**src/rtl/md_joy_pkg.sv**
```systemverilog
// Shared constants and helpers for the Mega Drive virtual joystick: button
// indices, select-sequence phases and the per-phase pin encoding.
package md_joy_pkg;

    localparam int unsigned PINS_PER_PAD = 6;
    localparam int unsigned BTNS_PER_PAD = 11;

    localparam int unsigned BTN_R     = 0;
    localparam int unsigned BTN_L     = 1;
    localparam int unsigned BTN_D     = 2;
    localparam int unsigned BTN_U     = 3;
    localparam int unsigned BTN_B     = 4;
    localparam int unsigned BTN_C     = 5;
    localparam int unsigned BTN_A     = 6;
    localparam int unsigned BTN_START = 7;
    localparam int unsigned BTN_Y     = 8;
    localparam int unsigned BTN_Z     = 9;
    localparam int unsigned BTN_X     = 10;

    // Even phases are entered with select high, odd phases with select low.
    typedef enum logic [2:0] {
        PH_IDLE      = 3'd0,
        PH_FIRST_LO  = 3'd1,
        PH_SECOND_HI = 3'd2,
        PH_SECOND_LO = 3'd3,
        PH_THIRD_HI  = 3'd4,
        PH_ID_LO     = 3'd5,
        PH_EXT_HI    = 3'd6,
        PH_FINAL_LO  = 3'd7
    } phase_e;

    function automatic phase_e sel_phase(input logic sel);
        return sel ? PH_IDLE : PH_FIRST_LO;
    endfunction

    function automatic logic [PINS_PER_PAD-1:0] encode_pins(
        input phase_e                  ph,
        input logic [BTNS_PER_PAD-1:0] btn
    );
        logic [BTNS_PER_PAD-1:0] n;
        logic [PINS_PER_PAD-1:0] pins;
        n = ~btn;
        case (ph)
            PH_FIRST_LO, PH_SECOND_LO: pins = {n[BTN_START], n[BTN_A], 2'b00, n[BTN_D], n[BTN_U]};
            PH_ID_LO:                  pins = {n[BTN_START], n[BTN_A], 4'b0000};
            PH_EXT_HI:                 pins = {n[BTN_C], n[BTN_B], 1'b1, n[BTN_X], n[BTN_Y], n[BTN_Z]};
            PH_FINAL_LO:               pins = {n[BTN_START], n[BTN_A], 4'b1111};
            default:                   pins = {n[BTN_C], n[BTN_B], n[BTN_R], n[BTN_L], n[BTN_D], n[BTN_U]};
        endcase
        return pins;
    endfunction

endpackage

```
**src/rtl/md_joy_pad.sv**
```systemverilog
// One emulated pad: select synchroniser, select-phase FSM with idle timeout,
// and the registered active-low pin mux.
module md_joy_pad
    import md_joy_pkg::*;
#(
    parameter int unsigned TIMEOUT_CYCLES = 42000,
    parameter int unsigned SYNC_STAGES    = 2
) (
    input  logic                    clk,
    input  logic                    rst,
    input  logic [BTNS_PER_PAD-1:0] btn_i,
    input  logic                    six_en_i,
    input  logic                    pin7_i,
    output logic [PINS_PER_PAD-1:0] pins_o
);

    localparam int unsigned      CNT_W    = $clog2(TIMEOUT_CYCLES);
    localparam logic [CNT_W-1:0] IDLE_MAX = CNT_W'(TIMEOUT_CYCLES - 1);

    logic [SYNC_STAGES-1:0]  sync_q;
    logic                    sel_dly_q;
    logic                    mode_q;
    phase_e                  phase_q, phase_d;
    logic [CNT_W-1:0]        idle_q, idle_d;
    logic [PINS_PER_PAD-1:0] pins_q;

    logic sel;
    logic sel_edge;
    logic mode_chg;
    logic timed_out;

    assign sel       = sync_q[SYNC_STAGES-1];
    assign sel_edge  = sel != sel_dly_q;
    assign mode_chg  = six_en_i != mode_q;
    assign timed_out = idle_q == IDLE_MAX;

    always_comb begin
        // NOTE: every output gets a default first, so no path can infer a latch.
        phase_d = phase_q;
        idle_d  = timed_out ? idle_q : idle_q + 1'b1;

        if (mode_chg) begin
            phase_d = sel_phase(sel);
            idle_d  = '0;
        end else if (sel_edge) begin
            idle_d  = '0;
            phase_d = six_en_i ? phase_e'(phase_q + 3'd1) : sel_phase(sel);
        end else if (!six_en_i || timed_out) begin
            phase_d = sel_phase(sel);
        end
    end

    // mode_q resets to 0; a 6-button pad then sees one mode change right after
    // reset, which forces the same phase reset already gave it (sel is high).
    always_ff @(posedge clk or posedge rst) begin
        if (rst) begin
            sync_q    <= '1;
            sel_dly_q <= 1'b1;
            mode_q    <= 1'b0;
            phase_q   <= PH_IDLE;
            idle_q    <= '0;
            pins_q    <= '1;
        end else begin
            // NOTE: non-blocking assignments keep each flop sampling pre-edge values.
            sync_q    <= {sync_q[SYNC_STAGES-2:0], pin7_i};
            sel_dly_q <= sel;
            mode_q    <= six_en_i;
            phase_q   <= phase_d;
            idle_q    <= idle_d;
            pins_q    <= encode_pins(phase_d, btn_i);
        end
    end

    assign pins_o = pins_q;

endmodule

```
**src/rtl/md_multi_virtual_joystick.sv**
```systemverilog
// Multi-pad Mega Drive joystick emulator: NUM_PADS independent pads driven from
// virtual button vectors, each answering its own console select line.
module md_multi_virtual_joystick
    import md_joy_pkg::*;
#(
    parameter int unsigned NUM_PADS       = 2,
    parameter int unsigned TIMEOUT_CYCLES = 42000,
    parameter int unsigned SYNC_STAGES    = 2
) (
    input  logic                             clk,
    input  logic                             reset,
    input  logic [NUM_PADS*BTNS_PER_PAD-1:0] vj,
    input  logic [NUM_PADS-1:0]              six_button_en,
    input  logic [NUM_PADS-1:0]              pin_7,
    output logic [NUM_PADS*PINS_PER_PAD-1:0] data_bits
);

    for (genvar n = 0; n < NUM_PADS; n++) begin : g_pad
        md_joy_pad #(
            .TIMEOUT_CYCLES(TIMEOUT_CYCLES),
            .SYNC_STAGES   (SYNC_STAGES)
        ) u_pad (
            .clk     (clk),
            .rst     (reset),
            .btn_i   (vj[n*BTNS_PER_PAD +: BTNS_PER_PAD]),
            .six_en_i(six_button_en[n]),
            .pin7_i  (pin_7[n]),
            .pins_o  (data_bits[n*PINS_PER_PAD +: PINS_PER_PAD])
        );
    end

endmodule
```
**config.mk**
```make
export PLATFORM = asap7
export DESIGN_NAME = md_multi_virtual_joystick
export DESIGN_NICKNAME = d
export VERILOG_FILES = /design/src/rtl/md_joy_pkg.sv /design/src/rtl/md_joy_pad.sv /design/src/rtl/md_multi_virtual_joystick.sv
export SDC_FILE = /design/constraint.sdc
export NUM_CORES = 1
export LEC_CHECK = 0
export ABC_CLOCK_PERIOD_IN_PS = 290
export BUFFER_PORTS_ARGS = -buffer_cell BUFx4_ASAP7_75t_R
export CORE_MARGIN = 1.5
export CORE_UTILIZATION = 25
export CORNER = BC
export CTS_BUF_LIST = BUFx4_ASAP7_75t_R
export DETAILED_ROUTE_END_ITERATION = 8
export PLACE_DENSITY_LB_ADDON = 0.3
export SYNTH_ARGS = -nofsm -noshare
export SYNTH_HDL_FRONTEND = slang
export SYNTH_SLANG_ARGS = --single-unit
```
**constraint.sdc**
```tcl
# times in ps, capacitances in fF
create_clock -name clk -period 290 [get_ports clk]
set_input_delay 58 -clock clk [delete_from_list [all_inputs] [get_ports clk]]
set_output_delay 58 -clock clk [all_outputs]
set_load 5 [all_outputs]
```
Yosys cells after proc, flatten, opt, wreduce, memory -nomap -nowiden

Index checks and enable logic that the tools add are counted.

Add/subtract/negate cells: 4
Equality and inequality tests: 18
Multiplexer cells: 18
Bitwise gates (word level): 2
Reduce and logical (&&, ||, !) cells: 6

Operators by type and width:

| operator                                                                 | number |
|---|---|
| 16-bit two-way mux                                                       | 6 |
| 6-bit one-hot mux with 4 select lines                                    | 2 |
| 16-bit by 1-bit adder with 16-bit output (second input constant)         | 2 |
| 16-bit equality test (second input constant)                             | 2 |
| 3-bit two-way mux                                                        | 8 |
| 11-bit NOT                                                               | 2 |
| 3-bit equality test (second input constant)                              | 6 |
| 3-bit by 1-bit adder with 3-bit output (second input constant)           | 2 |
| 3-bit by 1-bit equality test with 1-bit output (second input constant)   | 2 |
| 3-bit by 2-bit equality test with 1-bit output (second input constant)   | 2 |
| 3-bit by 1-bit inequality test with 1-bit output (second input constant) | 2 |
| 1-bit inequality test                                                    | 4 |
| 2-bit OR reduction                                                       | 2 |
| 1-bit zero test                                                          | 2 |
| 1-bit logical OR                                                         | 2 |
| 1-bit two-way mux                                                        | 2 |

Flip-flop bits (word level): 58
Input bits: 28
Output and inout port bits: 12
Logic and storage cells: 60

Longest topological paths before layout

Gate-level depths: netlist of the first run.

Word-level depth: 8
Gate-level depth with buffers: 8
Mapped depth without buffers: 6

Hierarchy

A second synthesis of the first run with hierarchy kept.

Cell total of the unflattened synthesis: 280
Area, all modules: 42.807 um^2

By module, submodules not included:

| module     | times used | cells an instance | area an instance (um^2) | seq. area each (um^2) |
|---|---|---|---|---|
| md_joy_pad | 2          | 140               | 21.403                  | 10.993 |

Worst setup path after synthesis of the first run

Ideal clock, no wire load.

Path type: flip-flop to flip-flop
Start: register g_pad[0].u_pad.idle_q[2]
End: register g_pad[0].u_pad.idle_q[15]
Setup time: 14.6 ps
Arrival time: 226.2 ps
Required time: 275.4 ps
Path slack: 49.2 ps
Stages on the path, launching flop included: 7
Buffers on the path: 0
Period minus slack after synthesis: 240.8 ps
Cell sequence: DFFASRHQNx1 -> OR4x1 -> OR5x1 -> OR5x1 -> OR3x1 -> XNOR2x1 -> AND2x2

Word-level cells in the longest chain between the ends: 4
Elaborated cells between the ends (all ways): 6
Those cells by class: add/sub: 1; eq/ne: 2; mux: 3

RTL lines:

| what                                     | line             | source |
|---|---|---|
| from (decl)                              | md_joy_pad.sv:24 | `logic [CNT_W-1:0] idle_q, idle_d;` |
| from (signal assigned)                   | md_joy_pad.sv:69 | `idle_q <= idle_d;` |
| 16-bit by 1-bit adder with 16-bit output | md_joy_pad.sv:40 | `idle_d = timed_out ? idle_q : idle_q + 1'b1;` |
| 16-bit two-way mux                       | md_joy_pad.sv:40 |  |
| 16-bit two-way mux                       | md_joy_pad.sv:45 | `end else if (sel_edge) begin` |
| 16-bit two-way mux                       | md_joy_pad.sv:42 | `if (mode_chg) begin` |

Several ways; a longest one is shown, not always the timed one. The select of a mux whose other input is x is not followed.
A chain may end at the register's enable or synchronous reset.

Final worst setup path of the first run

Ends and elaborated chain as after synthesis.

==> results of run 1 <==
==> layout by cell type, fill, tap and decap left out, types with 7 or more instances in the layout <==
| cell type | n |
|---|---|
| AND2x2 | 12 |
| AND3x1 | 26 |
| AND4x1 | 10 |
| AOI21x1 | 7 |
| BUFx4 | 49 |
| DFFASRHQNx1 | 58 |
| INVx1 | 51 |
| NAND2x1 | 23 |
| NOR2x1 | 12 |
| OA21x2 | 15 |
| OAI21x1 | 13 |
| OR2x2 | 11 |
| OR3x1 | 18 |
| OR4x1 | 9 |
| TIEHIx1 | 58 |
==> layer usage <==
layer  vias up  global-route usage (%)  routed length (um)
M5           0                    1.56                  37
M3         112                    7.17                 413
M7           -                       0                   0
M2        1746                    8.00                 325
M6           0                       0                   0
M4          39                    1.88                  52
M1        1229                       -                   -
==> layout make-up <==
class                      count  area (sq um)  area share, %
inverter                      52          2.29           4.03
clock inverter                 5         0.306          0.539
sequential                    58          22.0           38.7
clock buffer                  10          1.02           1.80
tie                           58          2.54           4.47
timing repair buffer          42          4.30           7.57
multi-input combinational    201          21.4           37.7
tap                          100          2.92           5.13
==> sequential cells by signal, summed over array words and instances (netlist names) <==
name,cells
g_pad.u_pad.sync_q,4
g_pad.u_pad.pins_o,12
g_pad.u_pad.phase_q,6
g_pad.u_pad.idle_q,32
g_pad.u_pad.mode_q,2
g_pad.u_pad.sel_dly_q,2
==> cell usage after synthesis <==
cell,count,area share (%)
OA211x2,4,1.0
INVx1,52,4.9
AND2x2,12,2.3
AND5x1,3,0.75
BUFx3,2,0.38
AOI221x1,1,0.44
OA31x2,3,1.4
AOI21x1,7,1.8
AND4x1,10,2.2
AO21x1,6,1.1
OR2x2,11,2.1
AND3x1,26,4.9
OA21x2,15,3.3
NOR2x1,12,2.3
XNOR2x1,2,0.75
OR5x1,6,1.5
BUFx2,8,1.3
AOI211x1,1,0.38
AO31x2,3,1.5
XNOR2x2,4,1.4
XOR2x2,6,2.1
AO211x2,1,0.50
NOR3x1,1,0.34
TIEHIx1,1,0.094
DFFASRHQNx1,58,47
NAND2x1,23,4.3
OAI21x1,13,3.3
AO22x1,2,0.56
OR4x1,9,2.0
OR3x1,18,3.4
NAND3x1,2,0.69
==> report_power, final <==
| group | switching, uW | internal (uW) |
|---|---|---|
| registers | 9.45 | 205 |
| clock network | 111 | 87.8 |
| logic | 58.2 | 46.0 |
==> worst paths after layout <==
check	to	slack [ps]	depth (start not counted)
worst max-delay path	g_pad[0].u_pad.idle_q[15]$_DFFE_PP0P_	36	6
worst min register to register	g_pad[1].u_pad.sync_q[1]$_DFF_PP1_	32	1
worst max register to register	g_pad[0].u_pad.idle_q[15]$_DFFE_PP0P_	36	6
worst min-delay path	g_pad[1].u_pad.sync_q[0]$_DFF_PP1_	15	1
min in group asynchronous	g_pad[1].u_pad.phase_q[1]$_DFF_PP0_	35	2
max in group asynchronous	g_pad[0].u_pad.pins_o[0]$_DFF_PP1_	187	3
==> cells by family after synthesis <==
family / after synthesis
flops: 58
simple gates: 133
buf+inv: 62
xor+xnor: 12
other cells: 1
compound gates: 56
==> worst reg2reg max path: stages (launching register included) <==
cell,delay [ps]
DFFASRHQNx1,58
OR4x1,38
OR5x1,45
OR5x1,45
OR3x1,29
XNOR2x1,10
AND2x2,16
==> stage by stage <==
stage	setup WS, ps	area [sq um]	total power [uW]	hold slack (ps)
after floorplan	49.2	49.0	295	30.8
after global placement	42.8	55.5	324	31.7
after detailed placement	40.3	55.5	325	31.9
after CTS	37.5	56.8	525	12.8
after global routing	31.5	56.8	539	10.7
final	36.4	56.8	518	14.9
==> summary by stage, run 1 <==
Clocking
The number of buffers added for setup after CTS is 0. No sink is reached through more buffers than the 2 on the longest clock path. The number of gates given a new drive strength after cts is 0. The clock drives between 50 and 60 sinks. The clock transition at the registers of the reported paths is between 10 and 15 ps. The number of buffers created by CTS is 9. The depth of the CTS H-tree is 3.

The cell at the root of the clock tree is BUFx4. Hold repair after CTS inserted 0 buffers. The CTS tree is built. For the worst-skew pair, the clock arrives at the later sink with an insertion delay of 46 ps.

Global routing
The pin count of the biggest net entering global routing is 24. The overall fraction of global-route tracks in use is under 10%. The via count of the first global-routing pass came to between 2000 and 3000. The first global-routing pass estimated between 1000 and 1500 um of wire. The remaining global-route overflow is 0.

Worst setup path
The worst setup path is captured at a register. The endpoint required time on the critical path is ~320 ps. The data arrival time of the critical path is 286 ps. The type of the worst setup path is register to register. The critical register-to-register path startpoint is g_pad[0].u_pad.idle_q[2]$_DFFE_PP0P_. Of all nets on the critical path, the largest fanout is 5.

In this design, the stage delay of the slowest critical-path cell is between 50 and 60 ps. The most numerous cell type found on the critical path is OR5x1. STA classifies the critical path startpoint as a register. The most critical setup path has its startpoint at g_pad[0].u_pad.idle_q[2]$_DFFE_PP0P_. Traced cell by cell, the critical path runs through OR4x1, OR5x1, OR5x1, OR3x1, XNOR2x1, AND2x2. The cell type of the slowest stage on the worst timing path is DFFASRHQNx1. The cell family contributing the most delay on the critical path is simple AND/OR/NAND/NOR gates. The total buffers and inverters traversed by the critical path is 0.

Power and ir drop
The worst-case IR drop observed on VDD is 0.00215 V. In this run the static leakage power is 0.0256 uW. Dividing total power by cell area gives a power density of 9120 nW/um^2.

Floorplan
The placeable core region is around 180 sq um. Measured along the x axis, the die boundary spans between 15 and 20 um. The area of the die is ~280 sq um. The placement row count is 50.

For this configuration, the core starts out at a cell density of about 25%. The die is ~17 um tall. 40 I/O pins were placed.

Drt
The routed wire length is approximately 830 um. The detail route stage leaves a number of antenna-violating nets equal to 0. The routed via count divided by cell count is ~6. In the routed design, unresolved DRC markers number 0.

The post-detailed-route wirelength per cell is around 1.6 um. The detailed-route via count is roughly 3100. The count of TritonRoute iterations in the first routing pass is 2. After the first detailed-routing iteration, the DRC count stood at between 70 and 80.

Timing
For the pin with the worst max-slew slack, the measured transition is just over 90 ps. Setup repair after global routing left no endpoint under its margin. For this run, the top clock speed supported by timing is between 3000 and 4000 MHz. The setup skew after layout is between 2 and 3 ps.

The number of hold violations in the final report is 0. Measured against its own limit, the worst slew margin works out to between 70% and 80%. Setup violations remaining at the end of the flow were counted as 0.

The final-layout setup total negative slack is 0 ps. After layout, the minimum clock period comes to ~250 ps. The post-route fraction of the period consumed by the critical path is a little under 90%. The number of slew-limit violations in the final report was 0.

Synth
The yosys synthesis warning count is 1. The count of mapped cells out of synthesis is roughly 320. The synthesized-area fraction occupied by adder cells is 0%. After synthesis, the largest family of logic cells by area is simple AND/OR/NAND/NOR gates.

The post-synthesis simple-gate area fraction is about a quarter. The post-synthesis register bit count is 58. Sequential elements use a little under half of the synthesized area. The synthesized-area fraction occupied by xor and xnor cells is approximately 4.2%. After synthesis, the netlist uses 31 different library cells. The synthesized netlist devotes 15.2% of its cell area to compound gates. In this run the cell area of the synthesized design comes to approximately 46 sq um. The per-instance average area after synthesis is 0.144 sq um.

Placement
Counting tap cells, the placed design contains a total of a little over 500 instances. Buffers placed on the I/O ports in this run total 39. The placer congestion estimate is between 0.5 and 0.6. Detailed placement finished with a half-perimeter wire length of roughly 630 um.

Worst hold path
The launch instance of the worst min-delay path is pin_7[1]. In this run the worst hold path is classified as input pin to register.

Layout
The area growth from synthesis to layout is 22.1%. The number of nets in the final layout is 450. The number of inserted diodes is 0.

Counting the fill cells in the layout gives approximately 860. The count of non-filler cells in the finished layout is around 530. The end-of-flow core utilization is ~31%. The share of post-route cells with drive strength above 1 is 27.5%.

Run status
The run finished with clean final reports.

Run
The tool flagged a number of max-cap violations equal to 0.
Note: power is estimated with default switching activity, not from simulation.
==> run 2: changes to the inputs <==
Settings changed: PLACE_DENSITY from default to 0.4, PLACE_DENSITY_LB_ADDON 0.3 to default.
==> run 2 against run 1 <==
Net effect: sequential share of layout area about the same; cell area barely moved; combinational power is essentially flat; clock skew increased by 0.90 ps; non-clock buffer count shrank 1; die area did not move; critical path depth is the same; register-to-register slack barely moved; count of clock-buffer cells in the layout fell by 1; hold slack worse by 1.1 ps; cell count unchanged; highest routed layer unchanged.
==> summary by stage, run 2 (synthesis results as in run 1) <==
Drt
The post-detailed-route wirelength per cell is 1.69 um (+7.3%). The count of TritonRoute iterations in the first routing pass is 2 (unchanged). The residual antenna-violating net count after detailed routing was 0 (unchanged). The routed via count divided by cell count is 5.92 (-0.45%).

The post-route DRC violation count is 0 (unchanged). The routed wire length came to 891 um (+7.3%). The detailed-route via count was 3112 (-0.45%).

The number of DRC markers after the initial detailed-route iteration is 80 (+6.7%).

Layout
The register bank with the most flops is g_pad.u_pad.idle_q. The number of nets in the final layout is 449 (-0.22%). The share of post-route cells with drive strength above 1 is 27.5% (unchanged). The end-of-flow core utilization was 30.9% (about the same). The area overhead of the layout relative to synthesis was 22.0% (about the same). The number of flip-flops under the largest register name is 32 (unchanged). In the layout the commonest cells are DFFASRHQNx1 (58), TIEHIx1 (58), INVx1 (51), BUFx4 (48), AND3x1 (26).

The number of inserted diodes is 0 (unchanged).

Timing
The number of slew-limit violations in the final report is 0 (unchanged). The highest clock rate is 3950 MHz (+0.25%). The setup skew after layout is 3.52 ps (+0.903 ps). The final hold slack is 13.9 ps (-1.06 ps). The number of hold violations in the final report is 0 (unchanged). The minimum setup slack in the final design is 37.0 ps (+0.628 ps). The slew of the pin with the lowest slew margin was 106 ps (+13.9 ps).

The post-route fraction of the period consumed by the critical path is 87.2% (-0.22 points). Setup repair after global routing left no endpoint under its margin. The number of setup violations in the final report is 0 (unchanged). The clock period minus final worst setup slack is 253 ps (-0.628 ps). The final-layout setup total negative slack is 0 ps (unchanged). The worst-case headroom to the max-slew limit was 67.0% (-4.3 points).

Floorplan
The placeable core region was 184 sq um (unchanged). The overall die width is 16.6 um (unchanged). The height of the die was 16.6 um (unchanged). The area of the die is 277 sq um (unchanged).

The number of top-level design ports is 40 (unchanged). The starting density of the core is 25.3% (unchanged). The placement row count was 50 (unchanged).

Clocking
The CTS tree is built. The maximum buffer depth of the clock tree is 2 (unchanged). The number of sinks handled by clock tree synthesis came to 58 (unchanged).

The total of hold buffers inserted after clock tree synthesis is 0 (unchanged). The clock transition at the registers of the reported paths is 17 ps (+2 ps). The number of gates given a new drive strength after cts is 0 (unchanged). The number of buffers added for setup after CTS is 0 (unchanged). The cell at the root of the clock tree is BUFx4. The clock network latency to the later pin of the worst-skew pair was 46 ps (about the same). The number of buffers created by CTS is 9 (unchanged). The depth of the CTS H-tree is 3 (unchanged).

Worst setup path
The type of origin of the critical path is a register. The worst setup path is captured at a register. The total buffers and inverters traversed by the critical path came to 0 (unchanged).

The largest stage delay on the critical path was 58 ps (about the same). The critical path goes through OR4x1, OR5x1, OR5x1, OR3x1, XNOR2x1, AND2x2. The cell type of the slowest stage on the worst timing path is DFFASRHQNx1. The largest fanout on the critical path came to 5 (unchanged).

The data arrival time of the critical path came to 285 ps (about the same). The type of the worst setup path is register to register. Broken down by cell family, the worst path's largest delay share belongs to simple AND/OR/NAND/NOR gates. The instance count on the critical path is 6 (unchanged). The logic depth of the worst register-to-register path is 6 (unchanged). The endpoint required time on the critical path was 322 ps (about the same). By instance count, the cell type seen most on the critical path is OR5x1.

Global routing
The overall fraction of global-route tracks in use is 4.11% (+0.32 points). The pin count of the biggest net entering global routing is 59 (+150%). The via count of the first global-routing pass is 2967 (+2.4%).

The remaining global-route overflow was 0 (unchanged). The global-route wire length before repair is 1480 um (+8.3%).

Power and ir drop
The ratio of total power to cell area came to 9160 nW/um^2 (+0.49%). The static power due to leakage is 0.0255 uW (-0.17%). The maximum ir drop on the vdd rail is 0.00205 V (-5.0%).

Run status
The run finished with clean final reports.

Placement
The placer congestion estimate came to 0.531 (+1.7%). The count of buffers inserted at the top-level ports came to 39 (unchanged). The total half-perimeter wirelength after legalization and detailed placement is 639 um (+1.3%).

The setup slack after placement is 39.9 ps (-0.431 ps).

Run
The count of maximum capacitance violations is 0 (unchanged).

Worst hold path
The depth of the worst hold-timing path is 1 (unchanged). The class of the tightest hold or removal check is input pin to register.
==> run 2: cell types whose count changed in the layout (fill, tap and decap cells not counted) <==
cell	change
BUFx3	-1
INVx3	-1
INVx2	+2
INVx5	+1
BUFx4	-1
==> run 2: final cells by class <==
cell class                      instances  area, sq um
Sequential cell                        58         22.0
Inverter                               52         2.29
Multi-Input combinational cell        201         21.4
Clock inverter                          7        0.452
Clock buffer                            9        0.919
Fill cell                             892          127
Tap cell                              100         2.92
Timing Repair Buffer                   41         4.21
Tie cell                               58         2.54
==> run 2: worst reg2reg max path: stages (launching register included) <==
cell and delay [ps]:
DFFASRHQNx1 58, OR4x1 38, OR5x1 45, OR5x1 45, OR3x1 29, XNOR2x1 10
AND2x2 15
==> run 2: report_power, final <==
| group | total [uW] | internal, uW | switching (uW) |
|---|---|---|---|
| clock network | 201 | 83.0 | 118 |
| logic | 104 | 45.6 | 57.9 |
| registers | 215 | 205 | 10.1 |
==> run 2: per-layer routing <==
layer | wire [um] | global-route usage [%] | up-vias
M1 | - | - | 1226
M2 | 393 | 9.61 | 1759
M3 | 416 | 7.42 | 95
M4 | 40 | 1.14 | 32
M5 | 40 | 2.06 | 0
M6 | 0 | 0 | 0
M7 | 0 | 0 | -
==> run 2: through the flow <==
step	instances	total power, uW	instance area [sq um]
finish	526	520	56.7
global route	526	546	56.7
CTS	526	530	56.7
detailed placement	510	325	55.4
global placement	510	325	55.4
floorplan	379	295	49.0
==> run 2: final timing paths <==
kind / startpoint / to / slack, ps
min: pin_7[1] / g_pad[1].u_pad.sync_q[0]$_DFF_PP1_ / 14
max in group asynchronous: reset / g_pad[1].u_pad.sel_dly_q$_DFF_PP1_ / 193
min reg2reg: g_pad[1].u_pad.sync_q[0]$_DFF_PP1_ / g_pad[1].u_pad.sync_q[1]$_DFF_PP1_ / 31
max reg2reg: g_pad[0].u_pad.idle_q[2]$_DFFE_PP0P_ / g_pad[0].u_pad.idle_q[15]$_DFFE_PP0P_ / 37
max: g_pad[0].u_pad.idle_q[2]$_DFFE_PP0P_ / g_pad[0].u_pad.idle_q[15]$_DFFE_PP0P_ / 37
min in group asynchronous: reset / g_pad[0].u_pad.phase_q[2]$_DFF_PP0_ / 40
==> run 3: changes to the inputs <==
Settings changed: ABC_AREA from default to 1.
==> run 3 against run 2 <==
Net effect: first-iteration DRC count rose by 8.8%; sequential power rose by 2%; count of clock-buffer cells in the layout did not move; critical path depth up 2; clock power is essentially flat; non-clock buffer count grew 1; highest routed layer unchanged.
==> summary by stage, run 3 <==
Run status
The run finished with clean final reports.

Synth
The largest total area in the synthesized netlist belongs to DFFASRHQNx1. In the post-synthesis netlist, the cell with the most instances is INVx1. The top cell type's share of synthesized area is 45.0% (-2.3 points). The post-synthesis register bit count is 58 (unchanged). The per-instance average area after synthesis came to 0.136 sq um (-5.7%). The share of synthesized registers carrying an async set or reset is 100% (unchanged). The post-synthesis cell type count was 29 (-6.5%). The part of the Yosys area used for sequential elements was 45.0% (-2.3 points). The yosys synthesis warning count is 1 (unchanged). The synthesized area came to 48.9 sq um (+5.1%). In the synthesized netlist the dominant register cell turns out to be DFFASRHQNx1.

Ranked by instance count, the synthesized netlist is headed by INVx1 (71), DFFASRHQNx1 (58), NOR2x1 (41). The count of mapped cells out of synthesis was 359 (+11%). In the post-synthesis netlist, the biggest area contributors are DFFASRHQNx1 (45%), NOR2x1 (7.3%), NAND2x1 (6.8%).

Drt
The routed wire length is 902 um (+1.2%). The number of DRC markers after the initial detailed-route iteration is 87 (+8.8%). The routed via count divided by cell count is 5.48 (-7.4%). The post-detailed-route wirelength per cell is 1.57 um (-7.1%). The residual antenna-violating net count after detailed routing is 0 (unchanged).

The post-route DRC violation count came to 0 (unchanged). The count of TritonRoute iterations in the first routing pass is 4 (+2). The detailed-route via count is 3138 (+0.84%).

Clocking
In this run the clock root is driven by a BUFx4. The total of hold buffers inserted after clock tree synthesis came to 0 (unchanged). The clock network latency to the later pin of the worst-skew pair is 47 ps (about the same). The number of buffers created by CTS came to 9 (unchanged). The clock transition at the registers of the reported paths is 17 ps (about the same). TritonCTS built the clock tree. The maximum buffer depth of the clock tree came to 2 (unchanged). The depth of the CTS H-tree came to 3 (unchanged). The number of buffers added for setup after CTS was 0 (unchanged). The number of sinks handled by clock tree synthesis is 58 (unchanged).

The number of gates given a new drive strength after cts is 0 (unchanged).

Placement
The placer congestion estimate is 0.528 (-0.51%). The instance area after placement is 58.5 sq um (+5.6%). The count of buffers inserted at the top-level ports is 39 (unchanged). The total half-perimeter wirelength after legalization and detailed placement is 690 um (+7.9%).

Worst setup path
The cell family contributing the most delay on the critical path is simple AND/OR/NAND/NOR gates. The type of the worst setup path is register to register. The data arrival time of the critical path is 261 ps (-24 ps). The endpoint required time on the critical path came to 322 ps (about the same). The largest stage delay on the critical path came to 54 ps (-4 ps). The total buffers and inverters traversed by the critical path is 0 (unchanged).

The type of element capturing the critical path is a register. The largest fanout on the critical path is 7 (+2). On the critical path, the stage with the largest delay is an instance of DFFASRHQNx1. The type of origin of the critical path is a register. The critical path goes through NOR2x2, NAND3x2, OR4x1, NOR2x1, AND2x2, NAND2x1, AND2x2, NOR2x1.

Layout
The number of nets in the final layout is 495 (+10%). The fill cell total of the finished layout was 951 (+6.6%). The most frequent standard cell in the layout excluding fill and tap cells is INVx1.

The final standard cell area without fillers is 59.8 sq um (+5.3%). From synthesis to final layout, the design area changed by 22.3%. The share of post-route cells with drive strength above 1 was 24.4% (-3.0 points).

The register bank with the most flops is g_pad.u_pad.idle_q. The number of flip-flops under the largest register name came to 32 (unchanged). The number of inserted diodes is 0 (unchanged).

The top cell types in the final layout, fill and taps aside, are INVx1 (70), DFFASRHQNx1 (58), TIEHIx1 (58), BUFx4 (48), NOR2x1 (41).

Power and ir drop
The total power is 553 uW (+6.3%). The maximum ir drop on the vdd rail was 0.00209 V (+2.4%). The fraction of power consumed by combinational cells is 23.7% (+3.8 points). The share of total power in sequential cells is 39.8% (-1.6 points). The internal power consumption is 346 uW (+3.6%). The net switching power of the design is 207 uW (+11%). The static power due to leakage is 0.0276 uW (+8.3%). The fraction of power spent switching nets is 37.4% (+1.7 points). The ratio of total power to cell area is 9250 nW/um^2 (+0.92%). The clock network fraction of total power is 36.5% (-2.1 points).

Floorplan
The placeable core region was 192 sq um (+4.4%). The area of the die is 288 sq um (+4.2%). The height of the die is 17.0 um (+2.1%).

The number of top-level design ports is 40 (unchanged). The placement row count is 51 (+2.0%). The overall die width is 17.0 um (+2.1%). The starting density of the core is 25.5% (+0.17 points).

Timing
The clock period minus final worst setup slack was 229 ps (-23.5 ps). The final hold slack was 14.7 ps (+0.817 ps). The slew of the pin with the lowest slew margin is 130 ps (+24.3 ps). The worst-case headroom to the max-slew limit was 59.4% (-7.6 points). The final-layout setup total negative slack was 0 ps (unchanged). The highest clock rate is 4360 MHz (+10%). The post-route fraction of the period consumed by the critical path is 79.1% (-8.1 points). The number of hold violations in the final report is 0 (unchanged).

The setup skew after layout is 3.10 ps (-0.419 ps). The number of slew-limit violations in the final report came to 0 (unchanged). Setup repair after global routing left no endpoint under its margin. The number of setup violations in the final report is 0 (unchanged).

Global routing
The remaining global-route overflow is 0 (unchanged). The overall fraction of global-route tracks in use is 4.12% (+0.011 points). The pin count of the biggest net entering global routing came to 29 (-51%).

The via count of the first global-routing pass is 3008 (+1.4%). The global-route wire length before repair came to 1480 um (+0.27%).

Run
The count of maximum capacitance violations came to 0 (unchanged).

Worst hold path
The class of the tightest hold or removal check is input pin to register.
==> run 3: cell types whose count changed after synthesis, moves of 7 or more <==
cell / before / now
NAND2x1: 23 / 38
NAND2x2: 0 / 9
AND3x1: 26 / 15
AOI21x1: 7 / 14
OAI21x1: 13 / 24
INVx1: 52 / 71
NOR2x1: 12 / 41
OR3x1: 18 / 1
AO21x1: 6 / 22
OR2x2: 11 / 1
==> run 3: worst reg2reg max path, stage delays in order (launching register included) <==
cell and delay (ps):
DFFASRHQNx1 54, NOR2x2 18, NAND3x2 16, OR4x1 37, NOR2x1 27, AND2x2 24, NAND2x1 13, AND2x2 19
NOR2x1 7
==> run 3: cell families (layout without fill, tap and decap cells) <==
| logic type | count (synthesis) | in the layout | synth area share (%) |
|---|---|---|---|
| xor+xnor | 11 | 11 | 3.61 |
| other cells | 1 | 58 | 0.0895 |
| flops | 58 | 58 | 45.0 |
| compound gates | 72 | 72 | 15.8 |
| simple gates | 137 | 137 | 27.9 |
| buf+inv | 80 | 135 | 7.67 |
==> run 3: layout make-up <==
cell class | count | area (sq um) | area share, %
clock buffers | 9 | 0.919 | 1.54
inverters | 78 | 3.62 | 6.05
multi-input cells | 220 | 23.1 | 38.6
tie cells | 58 | 2.54 | 4.24
clock inverters | 6 | 0.408 | 0.683
well taps | 102 | 2.97 | 4.98
repair buffers | 42 | 4.24 | 7.10
flip-flops and latches | 58 | 22.0 | 36.8
==> run 3: layer usage <==
layer  wire length [um]  track usage [%]  share of wire [%]  vias to the layer above
M6                    0                0                  0                        0
M4                   51             1.62                5.7                       33
M1                    -                -                  -                     1270
M2                  406             9.46                 45                     1746
M5                   31             1.65                3.4                        0
M7                    0                0                  0                        -
M3                  412             7.55                 46                       89
==> run 3: path summary, 6_finish.rpt <==
check                      cells after the start                               endpoint                                  from  slack (ps)
hold / removal                                 1     g_pad[0].u_pad.sync_q[0]$_DFF_PP1_                              pin_7[0]          15
hold reg to reg                                1     g_pad[0].u_pad.sync_q[1]$_DFF_PP1_    g_pad[0].u_pad.sync_q[0]$_DFF_PP1_          31
setup / recovery                               8  g_pad[1].u_pad.idle_q[15]$_DFFE_PP0P_  g_pad[1].u_pad.idle_q[0]$_DFFE_PP0P_          61
max in group asynchronous                      3   g_pad[0].u_pad.idle_q[8]$_DFFE_PP0P_                                 reset         175
setup reg to reg                               8  g_pad[1].u_pad.idle_q[15]$_DFFE_PP0P_  g_pad[1].u_pad.idle_q[0]$_DFFE_PP0P_          61
min in group asynchronous                      2   g_pad[1].u_pad.idle_q[1]$_DFFE_PP0P_                                 reset          34
==> run 3: power by group through the flow <==
| stage | Combinational, uW | Sequential (uW) | Clock (uW) |
|---|---|---|---|
| floorplan | 95.9 | 224 | 0 |
| global placement | 133 | 225 | 0 |
| detailed placement | 133 | 225 | 0 |
| CTS | 133 | 220 | 212 |
| global route | 139 | 221 | 222 |
| finish | 131 | 220 | 202 |
==> run 3: stage by stage <==
stage / instances / setup WS (ps) / util (%)
after floorplan: 416 / 58.8 / -
after CTS: 573 / 61.6 / 31.2
final: 573 / 60.6 / 31.2
after detailed placement: 558 / 59.4 / 30.5
after global routing: 573 / 51.7 / 31.2
after global placement: 558 / 59.7 / 30.5
